<file path="config.mk">
export PLATFORM = ihp-sg13g2
export DESIGN_NAME = mul_share_sched
export DESIGN_NICKNAME = d
export VERILOG_FILES = /design/src/rtl/mul_share_pkg.sv /design/src/rtl/rr_arbiter.sv /design/src/rtl/mul_share_sched.sv
export SDC_FILE = /design/constraint.sdc
export NUM_CORES = 1
export LEC_CHECK = 0
export BUFFER_PORTS_ARGS = -buffer_cell sg13g2_buf_4
export CAP_MARGIN = 20
export CORE_ASPECT_RATIO = 0.8
export CORE_MARGIN = 20
export CORE_UTILIZATION = 45
export CTS_BUF_LIST = sg13g2_buf_4 sg13g2_buf_8
export DETAILED_ROUTE_END_ITERATION = 16
export HOLD_SLACK_MARGIN = 0.15
export PLACE_DENSITY_LB_ADDON = 0.3
export SLEW_MARGIN = 20
export SYNTH_ARGS = -nofsm -noshare
export SYNTH_HDL_FRONTEND = slang
export SYNTH_HIERARCHICAL = 1
export SYNTH_SLANG_ARGS = --single-unit
</file>
<file path="constraint.sdc">
create_clock -name clk -period 2.05 [get_ports clk]
set_input_delay 0.1025 -clock clk [delete_from_list [all_inputs] [get_ports clk]]
set_output_delay 0.1025 -clock clk [all_outputs]
set_load 0.02 [all_outputs]
</file>
<file path="src/rtl/mul_share_pkg.sv">
// Shared definitions for the multiplier-sharing scheduler.
// Holds the per-requester state encoding, the datapath widths,
// the default NREQ/LAT values and the helper that sizes requester ids.
package mul_share_pkg;

  typedef enum logic [1:0] {
    ST_IDLE = 2'd0,
    ST_BUSY = 2'd1,
    ST_DONE = 2'd2
  } req_state_e;

  localparam int OPW      = 16;  // operand width
  localparam int PRODW    = 32;  // product width
  localparam int DEF_NREQ = 4;
  localparam int DEF_LAT  = 4;

  // Bits needed to name one of n requesters; never less than one bit.
  function automatic int id_width(input int n);
    return (n > 1) ? $clog2(n) : 1;
  endfunction

endpackage

</file>
<file path="src/rtl/rr_arbiter.sv">
// Round-robin arbiter with a registered priority pointer.
// Ports:
//   clk, rst  : clock, synchronous active-high reset (pointer -> 0)
//   elig_i    : per-index eligible vector
//   take_i    : the current grant is consumed this cycle (advances pointer)
//   grant_o   : one-hot (or zero) grant, first eligible index at or above
//               the pointer, wrapping modulo N
module rr_arbiter
  import mul_share_pkg::*;
#(
  parameter int N = DEF_NREQ
) (
  input  logic         clk,
  input  logic         rst,
  input  logic [N-1:0] elig_i,
  input  logic         take_i,
  output logic [N-1:0] grant_o
);

  localparam int IW = id_width(N);

  logic [IW-1:0] ptr_q;
  logic [IW-1:0] ptr_d;
  logic [IW-1:0] win;
  logic          found;

  // First pass covers indices at or above the pointer, second pass wraps
  // around to the low indices.
  always_comb begin
    grant_o = '0;
    win     = '0;
    found   = 1'b0;
    for (int i = 0; i < N; i++) begin
      if (!found && elig_i[i] && (IW'(i) >= ptr_q)) begin
        grant_o[i] = 1'b1;
        win        = IW'(i);
        found      = 1'b1;
      end
    end
    for (int i = 0; i < N; i++) begin
      if (!found && elig_i[i]) begin
        grant_o[i] = 1'b1;
        win        = IW'(i);
        found      = 1'b1;
      end
    end
  end

  always_comb begin
    ptr_d = ptr_q;
    if (take_i && found) begin
      ptr_d = (win == IW'(N - 1)) ? '0 : win + 1'b1;
    end
  end

  always_ff @(posedge clk) begin
    if (rst) begin
      ptr_q <= '0;
    end else begin
      ptr_q <= ptr_d;
    end
  end

endmodule

</file>
<file path="src/rtl/mul_share_sched.sv">
// Shares one pipelined multiplier (fixed latency LAT) between NREQ requesters.
// Ports:
//   clk, rst              : clock, synchronous active-high reset
//   req_valid/ready/a/b   : per-requester operation channel (a,b packed 16b each)
//   rsp_valid/ready/data  : per-requester result channel (data packed 32b each)
//   mul_en_in, mul_a/b    : registered issue to the multiplier
//   mul_en_out, mul_out   : multiplier result strobe and product
//   err                   : sticky flag for tag/strobe mismatches
//   idle                  : nothing pending anywhere
module mul_share_sched
  import mul_share_pkg::*;
#(
  parameter int NREQ = DEF_NREQ,
  parameter int LAT  = DEF_LAT
) (
  input  logic                  clk,
  input  logic                  rst,
  input  logic [NREQ-1:0]       req_valid,
  output logic [NREQ-1:0]       req_ready,
  input  logic [OPW*NREQ-1:0]   req_a,
  input  logic [OPW*NREQ-1:0]   req_b,
  output logic [NREQ-1:0]       rsp_valid,
  input  logic [NREQ-1:0]       rsp_ready,
  output logic [PRODW*NREQ-1:0] rsp_data,
  output logic                  mul_en_in,
  output logic [OPW-1:0]        mul_a,
  output logic [OPW-1:0]        mul_b,
  input  logic                  mul_en_out,
  input  logic [PRODW-1:0]      mul_out,
  output logic                  err,
  output logic                  idle
);

  localparam int IDW = id_width(NREQ);
  localparam int DRW = $clog2(LAT + 2);

  req_state_e       state_q [NREQ];
  req_state_e       state_d [NREQ];
  logic [PRODW-1:0] rsp_data_q [NREQ];
  logic [NREQ-1:0]  elig;
  logic [NREQ-1:0]  grant;

  logic             mul_en_in_q;
  logic [OPW-1:0]   mul_a_q;
  logic [OPW-1:0]   mul_b_q;
  logic [IDW-1:0]   issue_id_q;

  logic [LAT-1:0]   tag_vld_q;
  logic [IDW-1:0]   tag_id_q [LAT];
  logic [DRW-1:0]   drain_q;
  logic             err_q;

  logic [IDW-1:0]   win_id;
  logic [OPW-1:0]   win_a;
  logic [OPW-1:0]   win_b;
  logic             head_vld;
  logic [IDW-1:0]   head_id;
  logic             in_flight;
  logic             all_idle;

  // ---------------- arbitration ----------------
  for (genvar gi = 0; gi < NREQ; gi++) begin : g_elig
    assign elig[gi] = req_valid[gi] & (state_q[gi] == ST_IDLE);
  end

  // Eligibility already includes req_valid, so any grant is a handshake.
  rr_arbiter #(.N(NREQ)) u_arb (
    .clk    (clk),
    .rst    (rst),
    .elig_i (elig),
    .take_i (|grant),
    .grant_o(grant)
  );

  assign req_ready = grant;

  always_comb begin
    win_id = '0;
    win_a  = '0;
    win_b  = '0;
    for (int i = 0; i < NREQ; i++) begin
      if (grant[i]) begin
        win_id = IDW'(i);
        win_a  = req_a[OPW*i +: OPW];
        win_b  = req_b[OPW*i +: OPW];
      end
    end
  end

  // ---------------- issue register ----------------
  always_ff @(posedge clk) begin
    if (rst) begin
      mul_en_in_q <= 1'b0;
      mul_a_q     <= '0;
      mul_b_q     <= '0;
      issue_id_q  <= '0;
    end else begin
      mul_en_in_q <= |grant;
      if (|grant) begin
        mul_a_q    <= win_a;
        mul_b_q    <= win_b;
        issue_id_q <= win_id;
      end
    end
  end

  assign mul_en_in = mul_en_in_q;
  assign mul_a     = mul_a_q;
  assign mul_b     = mul_b_q;

  // ---------------- tag pipe ----------------
  // Fed from the issue register so the head lines up with mul_en_out,
  // LAT cycles after mul_en_in.
  always_ff @(posedge clk) begin
    if (rst) begin
      tag_vld_q <= '0;
      for (int k = 0; k < LAT; k++) tag_id_q[k] <= '0;
    end else begin
      tag_vld_q[0] <= mul_en_in_q;
      tag_id_q[0]  <= issue_id_q;
      for (int k = 1; k < LAT; k++) begin
        tag_vld_q[k] <= tag_vld_q[k-1];
        tag_id_q[k]  <= tag_id_q[k-1];
      end
    end
  end

  assign head_vld  = tag_vld_q[LAT-1];
  assign head_id   = tag_id_q[LAT-1];
  assign in_flight = mul_en_in_q | (|tag_vld_q);

  // ---------------- requester state machines ----------------
  always_ff @(posedge clk) begin
    if (rst) begin
      for (int i = 0; i < NREQ; i++) state_q[i] <= ST_IDLE;
    end else begin
      for (int i = 0; i < NREQ; i++) state_q[i] <= state_d[i];
    end
  end

  always_comb begin
    for (int i = 0; i < NREQ; i++) begin
      state_d[i] = state_q[i];
      unique case (state_q[i])
        ST_IDLE: if (grant[i]) state_d[i] = ST_BUSY;
        // A missing strobe frees the requester without a response.
        ST_BUSY: if (head_vld && head_id == IDW'(i))
                   state_d[i] = mul_en_out ? ST_DONE : ST_IDLE;
        ST_DONE: if (rsp_ready[i]) state_d[i] = ST_IDLE;
        default: state_d[i] = ST_IDLE;
      endcase
    end
  end

  for (genvar gi = 0; gi < NREQ; gi++) begin : g_rsp
    assign rsp_valid[gi]                  = (state_q[gi] == ST_DONE);
    assign rsp_data[PRODW*gi +: PRODW]    = rsp_data_q[gi];
  end

  // Result data only changes on capture, so it stays put while DONE waits.
  always_ff @(posedge clk) begin
    if (rst) begin
      for (int i = 0; i < NREQ; i++) rsp_data_q[i] <= '0;
    end else begin
      for (int i = 0; i < NREQ; i++) begin
        if (head_vld && mul_en_out && head_id == IDW'(i)) rsp_data_q[i] <= mul_out;
      end
    end
  end

  // ---------------- error / drain ----------------
  // drain_q counts cycles in which a strobe from an operation discarded by
  // reset may still arrive. It is only armed when something was actually in
  // flight, so a quiet reset leaves the block idle immediately.
  always_ff @(posedge clk) begin
    if (rst) begin
      err_q <= 1'b0;
      if (in_flight)            drain_q <= DRW'(LAT + 1);
      else if (drain_q != '0)   drain_q <= drain_q - 1'b1;
      else                      drain_q <= '0;
    end else begin
      if (drain_q != '0) drain_q <= drain_q - 1'b1;
      if ((head_vld && !mul_en_out) || (mul_en_out && !head_vld && drain_q == '0))
        err_q <= 1'b1;
    end
  end

  assign err = err_q;

  always_comb begin
    all_idle = 1'b1;
    for (int i = 0; i < NREQ; i++) begin
      if (state_q[i] != ST_IDLE) all_idle = 1'b0;
    end
  end

  assign idle = all_idle & ~(|tag_vld_q) & (drain_q == '0);

endmodule

</file>
==> results.ini, run 1 <==
[sta]
max_freq_mhz = 511
hold_violations = 0
finalCritPeriodShare = 0.955
setup_violations = 0
whs_ns = 0.164
drv_fanout = 1
slew_viol_final = 0
slew_headroom = 0.815
min_period_ns = 1.96
clock_skew_ns = 0.00897
tightestPinTransition_ns = 0.465
timing.setup.tns_ns = 0

[global_route]
grt_start_max_net_pins = 17
antenna_found_initial = 0
grt_pass1_vias = 9595
track_usage = 0.130
use_metal3 = 0.183
grt_remaining_overflow = 0
grt_busiest_layer = Metal2
use_metal2 = 0.328
grt_pass1_wl_mm = 78.0
use_metal4 = 0.0272

[power_and_ir_drop]
clkPwrFrac = 0.252
power_density_nw_per_um2 = 418
seq_power_share = 0.513
p_leak_nw = 829
switchingPower_mw = 2.68
netSwitchingFraction = 0.240
p_int_mw = 8.50
ir_worst_vdd_uv = 6270
power.total_mw = 11.2
p_comb_frac = 0.235

[setup_path]
worstSetupPathType = reg -> reg
startpoint = state_q[0][0]
endpoint_kind = flip-flop
timing.rr.start = state_q[0][0]
r2r_end = mul_b[14]
cp-start-kind = flip-flop
reg2reg_slack_ns = 0.09
cp.required_ns = 2.20
reg2reg_depth = 10
path_max_fanout = 8
arrival_ns = 2.10

[finish]
final_cell_mix = 343 x buf_4, 189 x dfrbpq_1, 189 x tiehi, 161 x dlygate4sd3_1, 152 x nor2b_1
antenna_cells = 0
layout.nets = 1778
nFillCells = 1358
multi_input_area_sq_um = 6280
area_delta_synth_final_pct = 62.4
final_cell_area_sq_um = 26800
regArea_sq_um = 9260
mostFrequentLayoutCell = buf_4
layout-drive-gt1-share = 0.259

[route]
drt_first_pass_iters = 4
viasPerCell = 5.64
wire_per_inst_microns = 33.0
dr.first_iter.drc_count = 688
vias = 9065
wl_mm = 53.1
drcViolationCount = 0
ant_nets = 0

[placement]
routabilityCongestion = 0.643
hpwlAfterDp_mm = 37.4
place_area_sq_um = 22900
port-buffer-count = 341

[yosys]
synth_cells = 834
ys.flop_type = dfrbpq_1
syn-mean-instance-area_sq_um = 19.8
synth-seq-cells = 189
yosysTopAreaCell = dfrbpq_1
seq_area_frac_synth = 0.562
netlist.area_leader.share = 0.562
netlist_area_sq_um = 16500
ys_warn_count = 4
synthTopCellsByArea = dfrbpq_1 56%, mux2_1 14%, nor2b_1 8.4%
ys_types = 32

[run_status]
status = complete, but fails checks
violations = fanout limit

[floorplanning]
coreArea_sq_um = 35500
die_h_microns = 211
ioPinCount = 342
dieArea_sq_um = 53600
die_x_microns = 254
tap_cells = 0
initial_core_util = 0.464
placementRows = 44

[worst_hold_path]
hold_class = in -> reg
min_to = mul_b[6]
worstHoldStart = req_b[6]
holdPathStages = 4

[clock_network]
clock-root-buffer = buf_8
cts_tree = done
clock_latency_ns = 0.31
cts-htree-levels = 5
clkTransAtPathRegs_ns = 0.03
cts_inserted_buffers = 49
cts.sinks = 189
cts_max_path_buffers = 3

[job]
cap_viol_max_count = 0

worst max-delay path, stage by stage (launching register included):
cell,delay (ns)
dfrbpq_1,0.23
nor3_2,0.20
or2_1,0.15
a21oi_1,0.08
o21ai_1,0.14
inv_1,0.17
nor4_1,0.26
buf_1,0.17
buf_8,0.11
buf_4,0.12
a221oi_1,0.16
synth_stat cells, types with 2 or more instances:
cell and instances:
dfrbpq_1 189, nor2b_1 153, mux2_1 128, inv_1 49, a21oi_1 45, o21ai_1 41
nand2b_1 38, a221oi_1 35, buf_1 35, a22oi_1 32, buf_2 16, buf_4 8
nor3_1 8, buf_8 7, nor4_1 7, and2_1 6, nor2_1 6, a21o_1 5
nand2_1 5, or2_1 4, and3_1 3, nand3b_1 2, nand4_1 2, tiehi 2
metrics by stage:
step           setup slack, ns  utilization  cells
3_5_place_dp             0.117        0.645   1392
2_1_floorplan            0.179            -   1021
5_1_grt               -0.00975        0.753   1608
4_1_cts                 0.0433        0.752   1605
6_report                0.0926        0.753   1608
3_3_place_gp             0.203        0.645   1392
layer usage:
metal   vias up  wire [microns]
Metal5        -               0
Metal4        2            4440
Metal3      417           20800
Metal2     4251           27800
Metal1     4395               -
sequential cells by signal (all words and copies together) (netlist names):
name / count
rsp_data_q: 128
drain_q: 3
tag_id_q: 8
mul_a: 16
u_arb/ptr_q: 2
tag_vld_q: 4
mul_b: 16
err: 1
issue_id_q: 2
mul_en_in: 1
state_q: 8
layout make-up:
cell class                      instances  area share
Timing Repair Buffer                  601       0.314
Clock inverter                          3    0.000610
Multi-Input combinational cell        527       0.234
Sequential cell                       189       0.346
Tie cell                              189      0.0513
Inverter                               50      0.0102
Clock buffer                           49      0.0432
power by group through the flow:
stage	clock network (mW)	registers [mW]	logic (mW)
4_1_cts	2.82	5.72	2.46
3_3_place_gp	0	5.75	2.21
5_1_grt	2.98	5.76	2.80
6_report	2.81	5.74	2.63
3_5_place_dp	0	5.76	2.25
2_1_floorplan	0	5.87	1.01
how the worst max path moves through the flow:
stage                                end  slack, ns  cells after the start
after floorplan           u_arb/ptr_q[0]       0.18                     14
after CTS                   req_ready[2]       0.04                      8
after detailed placement  u_arb/ptr_q[0]       0.12                     11
final                          mul_b[14]       0.09                     10
after global placement    u_arb/ptr_q[0]       0.20                     11
after global routing           mul_b[14]      -0.01                     10
repair_timing:
item                       in CTS  in global routing
setup buffers                   0                  3
resized for setup               0                  5
hold endpoints to repair      173                  0
setup endpoints to repair       0                 35
hold buffers                  161                  0
kinds of logic after synthesis:
family / Yosys count / synth area share
buf+inv: 116 / 0.0579
compound gates: 158 / 0.103
other cells: 2 / 0.000881
flops: 189 / 0.562
simple gates: 241 / 0.135
mux: 128 / 0.141
Note: power is estimated with default switching activity, not from simulation.
==> run 2: changes to the inputs <==
ABC_AREA = 1   (was not set)
CORE_UTILIZATION = 37   (was 45)
==> run 2 against run 1 <==
Effect of this change: the run still ends with fanout limit unresolved; synthesized cell count grew 36%; combinational power grew 6%; register-to-register slack gained 0.08 ns; sequential power shrank 2%.
==> results.ini, run 2 <==
[placement]
post-place-ws_ns = 0.0376  ; -0.0792 ns
hpwlAfterDp_mm = 38.1  ; +1.9%
port-buffer-count = 341  ; unchanged
routabilityCongestion = 0.624  ; -3.1%

[floorplanning]
die_h_microns = 232  ; +9.7%
initial_core_util = 0.383  ; -0.0806
placementRows = 49  ; +11%
tap_cells = 0  ; unchanged
die_x_microns = 279  ; +10%
ioPinCount = 342  ; unchanged
coreArea_sq_um = 44300  ; +25%
dieArea_sq_um = 64700  ; +21%

[yosys]
synth_mux_area_frac = 0  ; -0.141
seq_area_frac_synth = 0.546  ; -0.0163
ys_types = 23  ; -28%
ys.flop_type = dfrbpq_1
synthTopCellsByArea = dfrbpq_1 55%, nand2_1 11%, o21ai_1 10%
synth_simple_gate_area_frac = 0.182  ; +0.0470
yosysTopAreaCell = dfrbpq_1
synth.cells.most_frequent = 266 x nand2_1, 209 x inv_1, 191 x o21ai_1, 189 x dfrbpq_1, 78 x a21oi_1
synth_compound_area_frac = 0.144  ; +0.0407
syn-mean-instance-area_sq_um = 15.0  ; -24%
synth-seq-cells = 189  ; unchanged
ys_warn_count = 4  ; unchanged
synth_comb_area_leader = simple AND/OR/NAND/NOR gates
netlist.area_leader.share = 0.546  ; -0.0163
yosysMostFrequentCell = nand2_1
netlist_area_sq_um = 17000  ; +3.0%
synth-xor-area-share = 0  ; unchanged
synth_cells = 1131  ; +36%

[sta]
setup_ws_ns = 0.175  ; +0.0821 ns
slew_viol_final = 0  ; unchanged
tightestPinTransition_ns = 0.296  ; -0.169 ns
min_period_ns = 1.88  ; -0.0821 ns
whs_ns = 0.200  ; +0.0364 ns
max_freq_mhz = 533  ; +4.4%
clock_skew_ns = 0.0144  ; +0.00547 ns
hold_violations = 0  ; unchanged
slew_headroom = 0.882  ; +0.0676
timing.setup.tns_ns = 0  ; unchanged
setup_violations = 0  ; unchanged
drv_fanout = 1  ; unchanged
finalCritPeriodShare = 0.915  ; -0.0401

[finish]
mostFrequentLayoutCell = buf_4
area_delta_synth_final_pct = 58.4
final_cell_mix = 342 x buf_4, 263 x nand2_1, 212 x inv_1, 191 x o21ai_1
largest_register_ffs = 128  ; unchanged
antenna_cells = 0  ; unchanged
layout.nets = 2078  ; +17%
post-route-util = 0.607  ; -0.146
largest_register = rsp_data_q
nFillCells = 2203  ; +62%
layout-drive-gt1-share = 0.230  ; -0.0292

[power_and_ir_drop]
power_density_nw_per_um2 = 418  ; about the same
power.total_mw = 11.2  ; +0.51%
p_leak_nw = 1330  ; +61%
ir_worst_vdd_uv = 13200  ; +110%

[setup_path]
worstSetupPathType = reg -> reg
endpoint_kind = flip-flop
timing.critical_path.cells = nor2_1 > inv_1 > nor2b_2 > nand3_1 > nand3_1 > nor3_2 > nand3_1 > nand2_2 > buf_1 > nor2_2 > nand2_1 > a21oi_1 > nor2_1 > nor2_1
path_buf_inv = 2  ; -2
cp.required_ns = 2.23  ; +0.03 ns
cp_slowest_cell = nor2_2
arrival_ns = 2.05  ; -0.05 ns
cpLargestDelayFamily = simple AND/OR/NAND/NOR gates
cp-start-kind = flip-flop
path_max_fanout = 7  ; -1
slowest_delay_ns = 0.22  ; -0.04 ns

[clock_network]
cts_tree = done
clkTransAtPathRegs_ns = 0.03  ; about the same
cts.sinks = 189  ; unchanged
cts_inserted_buffers = 49  ; unchanged
cts-htree-levels = 5  ; unchanged
cts_max_path_buffers = 3  ; unchanged
clock-root-buffer = buf_8
clock_latency_ns = 0.31  ; about the same

[job]
cap_viol_max_count = 0  ; unchanged

[route]
dr.first_iter.drc_count = 557  ; -19%
ant_nets = 0  ; unchanged
vias = 9785  ; +7.9%
viasPerCell = 5.13  ; -9.0%
drcViolationCount = 0  ; unchanged
wire_per_inst_microns = 27.4  ; -17%
drt_first_pass_iters = 5  ; +1
wl_mm = 52.2  ; -1.5%

[global_route]
grt_remaining_overflow = 0  ; unchanged
grt_start_max_net_pins = 17  ; unchanged
grt_pass1_wl_mm = 76.6  ; -1.8%
track_usage = 0.104  ; -0.0259
antenna_found_initial = 0  ; unchanged
grt_pass1_vias = 10100  ; +5.4%

[run_status]
status = complete, but fails checks
violations = fanout limit

[worst_hold_path]
hold_class = in -> reg

[run 2: cell types whose count changed after synthesis, sizes merged, moves of 33 or more]
| cell | before | now |
|---|---|---|
| a21oi | 45 | 78 |
| a221oi | 35 | 0 |
| inv | 50 | 220 |
| mux2 | 128 | 0 |
| nand2 | 6 | 279 |
| nor2b | 154 | 23 |
| o21ai | 41 | 191 |
[run 2: area by class of cell]
cell class | instances | area [sq um] | share of cell area
Clock buffer | 49 | 1160 | 0.0430
Clock inverter | 3 | 16.3 | 0.000607
Inverter | 220 | 1230 | 0.0458
Multi-Input combinational cell | 663 | 5550 | 0.206
Sequential cell | 189 | 9260 | 0.344
Tie cell | 189 | 1370 | 0.0510
Timing Repair Buffer | 595 | 8300 | 0.309
[run 2: metal layers]
| metal | vias to the layer above | track usage | routed length [microns] |
|---|---|---|---|
| Metal5 | - | 0 | 28 |
| Metal4 | 2 | 0.00466 | 1970 |
| Metal1 | 5005 | - | - |
| Metal2 | 4464 | 0.249 | 26600 |
| Metal3 | 314 | 0.169 | 23700 |
[run 2: where the power goes]
part | switching, mW | internal [mW]
logic | 1.61 | 1.17
clock network | 1.08 | 1.76
registers | 0.140 | 5.48
[run 2: cells by family after synthesis]
group | after synthesis
AO/OA/AOI/OAI | 269
buffers and inverters | 277
flip-flops | 189
other | 2
AND/OR/NAND/NOR | 394
[run 2: final timing paths]
| check | startpoint | to | slack (ns) | cells past startpoint |
|---|---|---|---|---|
| worst max register to register | state_q[0][0] | mul_a[7] | 0.17 | 14 |
| worst min register to register | tag_id_q[0][0] | tag_id_q[1][0] | 0.26 | 1 |
| worst max-delay path | state_q[0][0] | mul_a[7] | 0.17 | 14 |
| worst min-delay path | req_a[58] | mul_a[10] | 0.20 | 7 |
[run 2: metrics by stage]
stage	area, sq um	cells
floorplan	18300	1318
global placement	23000	1690
detailed placement	23000	1690
CTS	26800	1905
global route	26900	1908
finish	26900	1908
[run 2: tightest hold or removal path: stages]
cell,delay (ns)
buf_4,0.07
nand2_1,0.06
inv_1,0.04
a21oi_1,0.03
nand2_1,0.04
nor2_1,0.04
nor2_1,0.05
[run 2: timing repair]
item                       CTS  global route
setup buffers                0             3
setup endpoints to repair    0            37
hold buffers               163             0
hold endpoints to repair   169             0
gates resized for setup      0             8
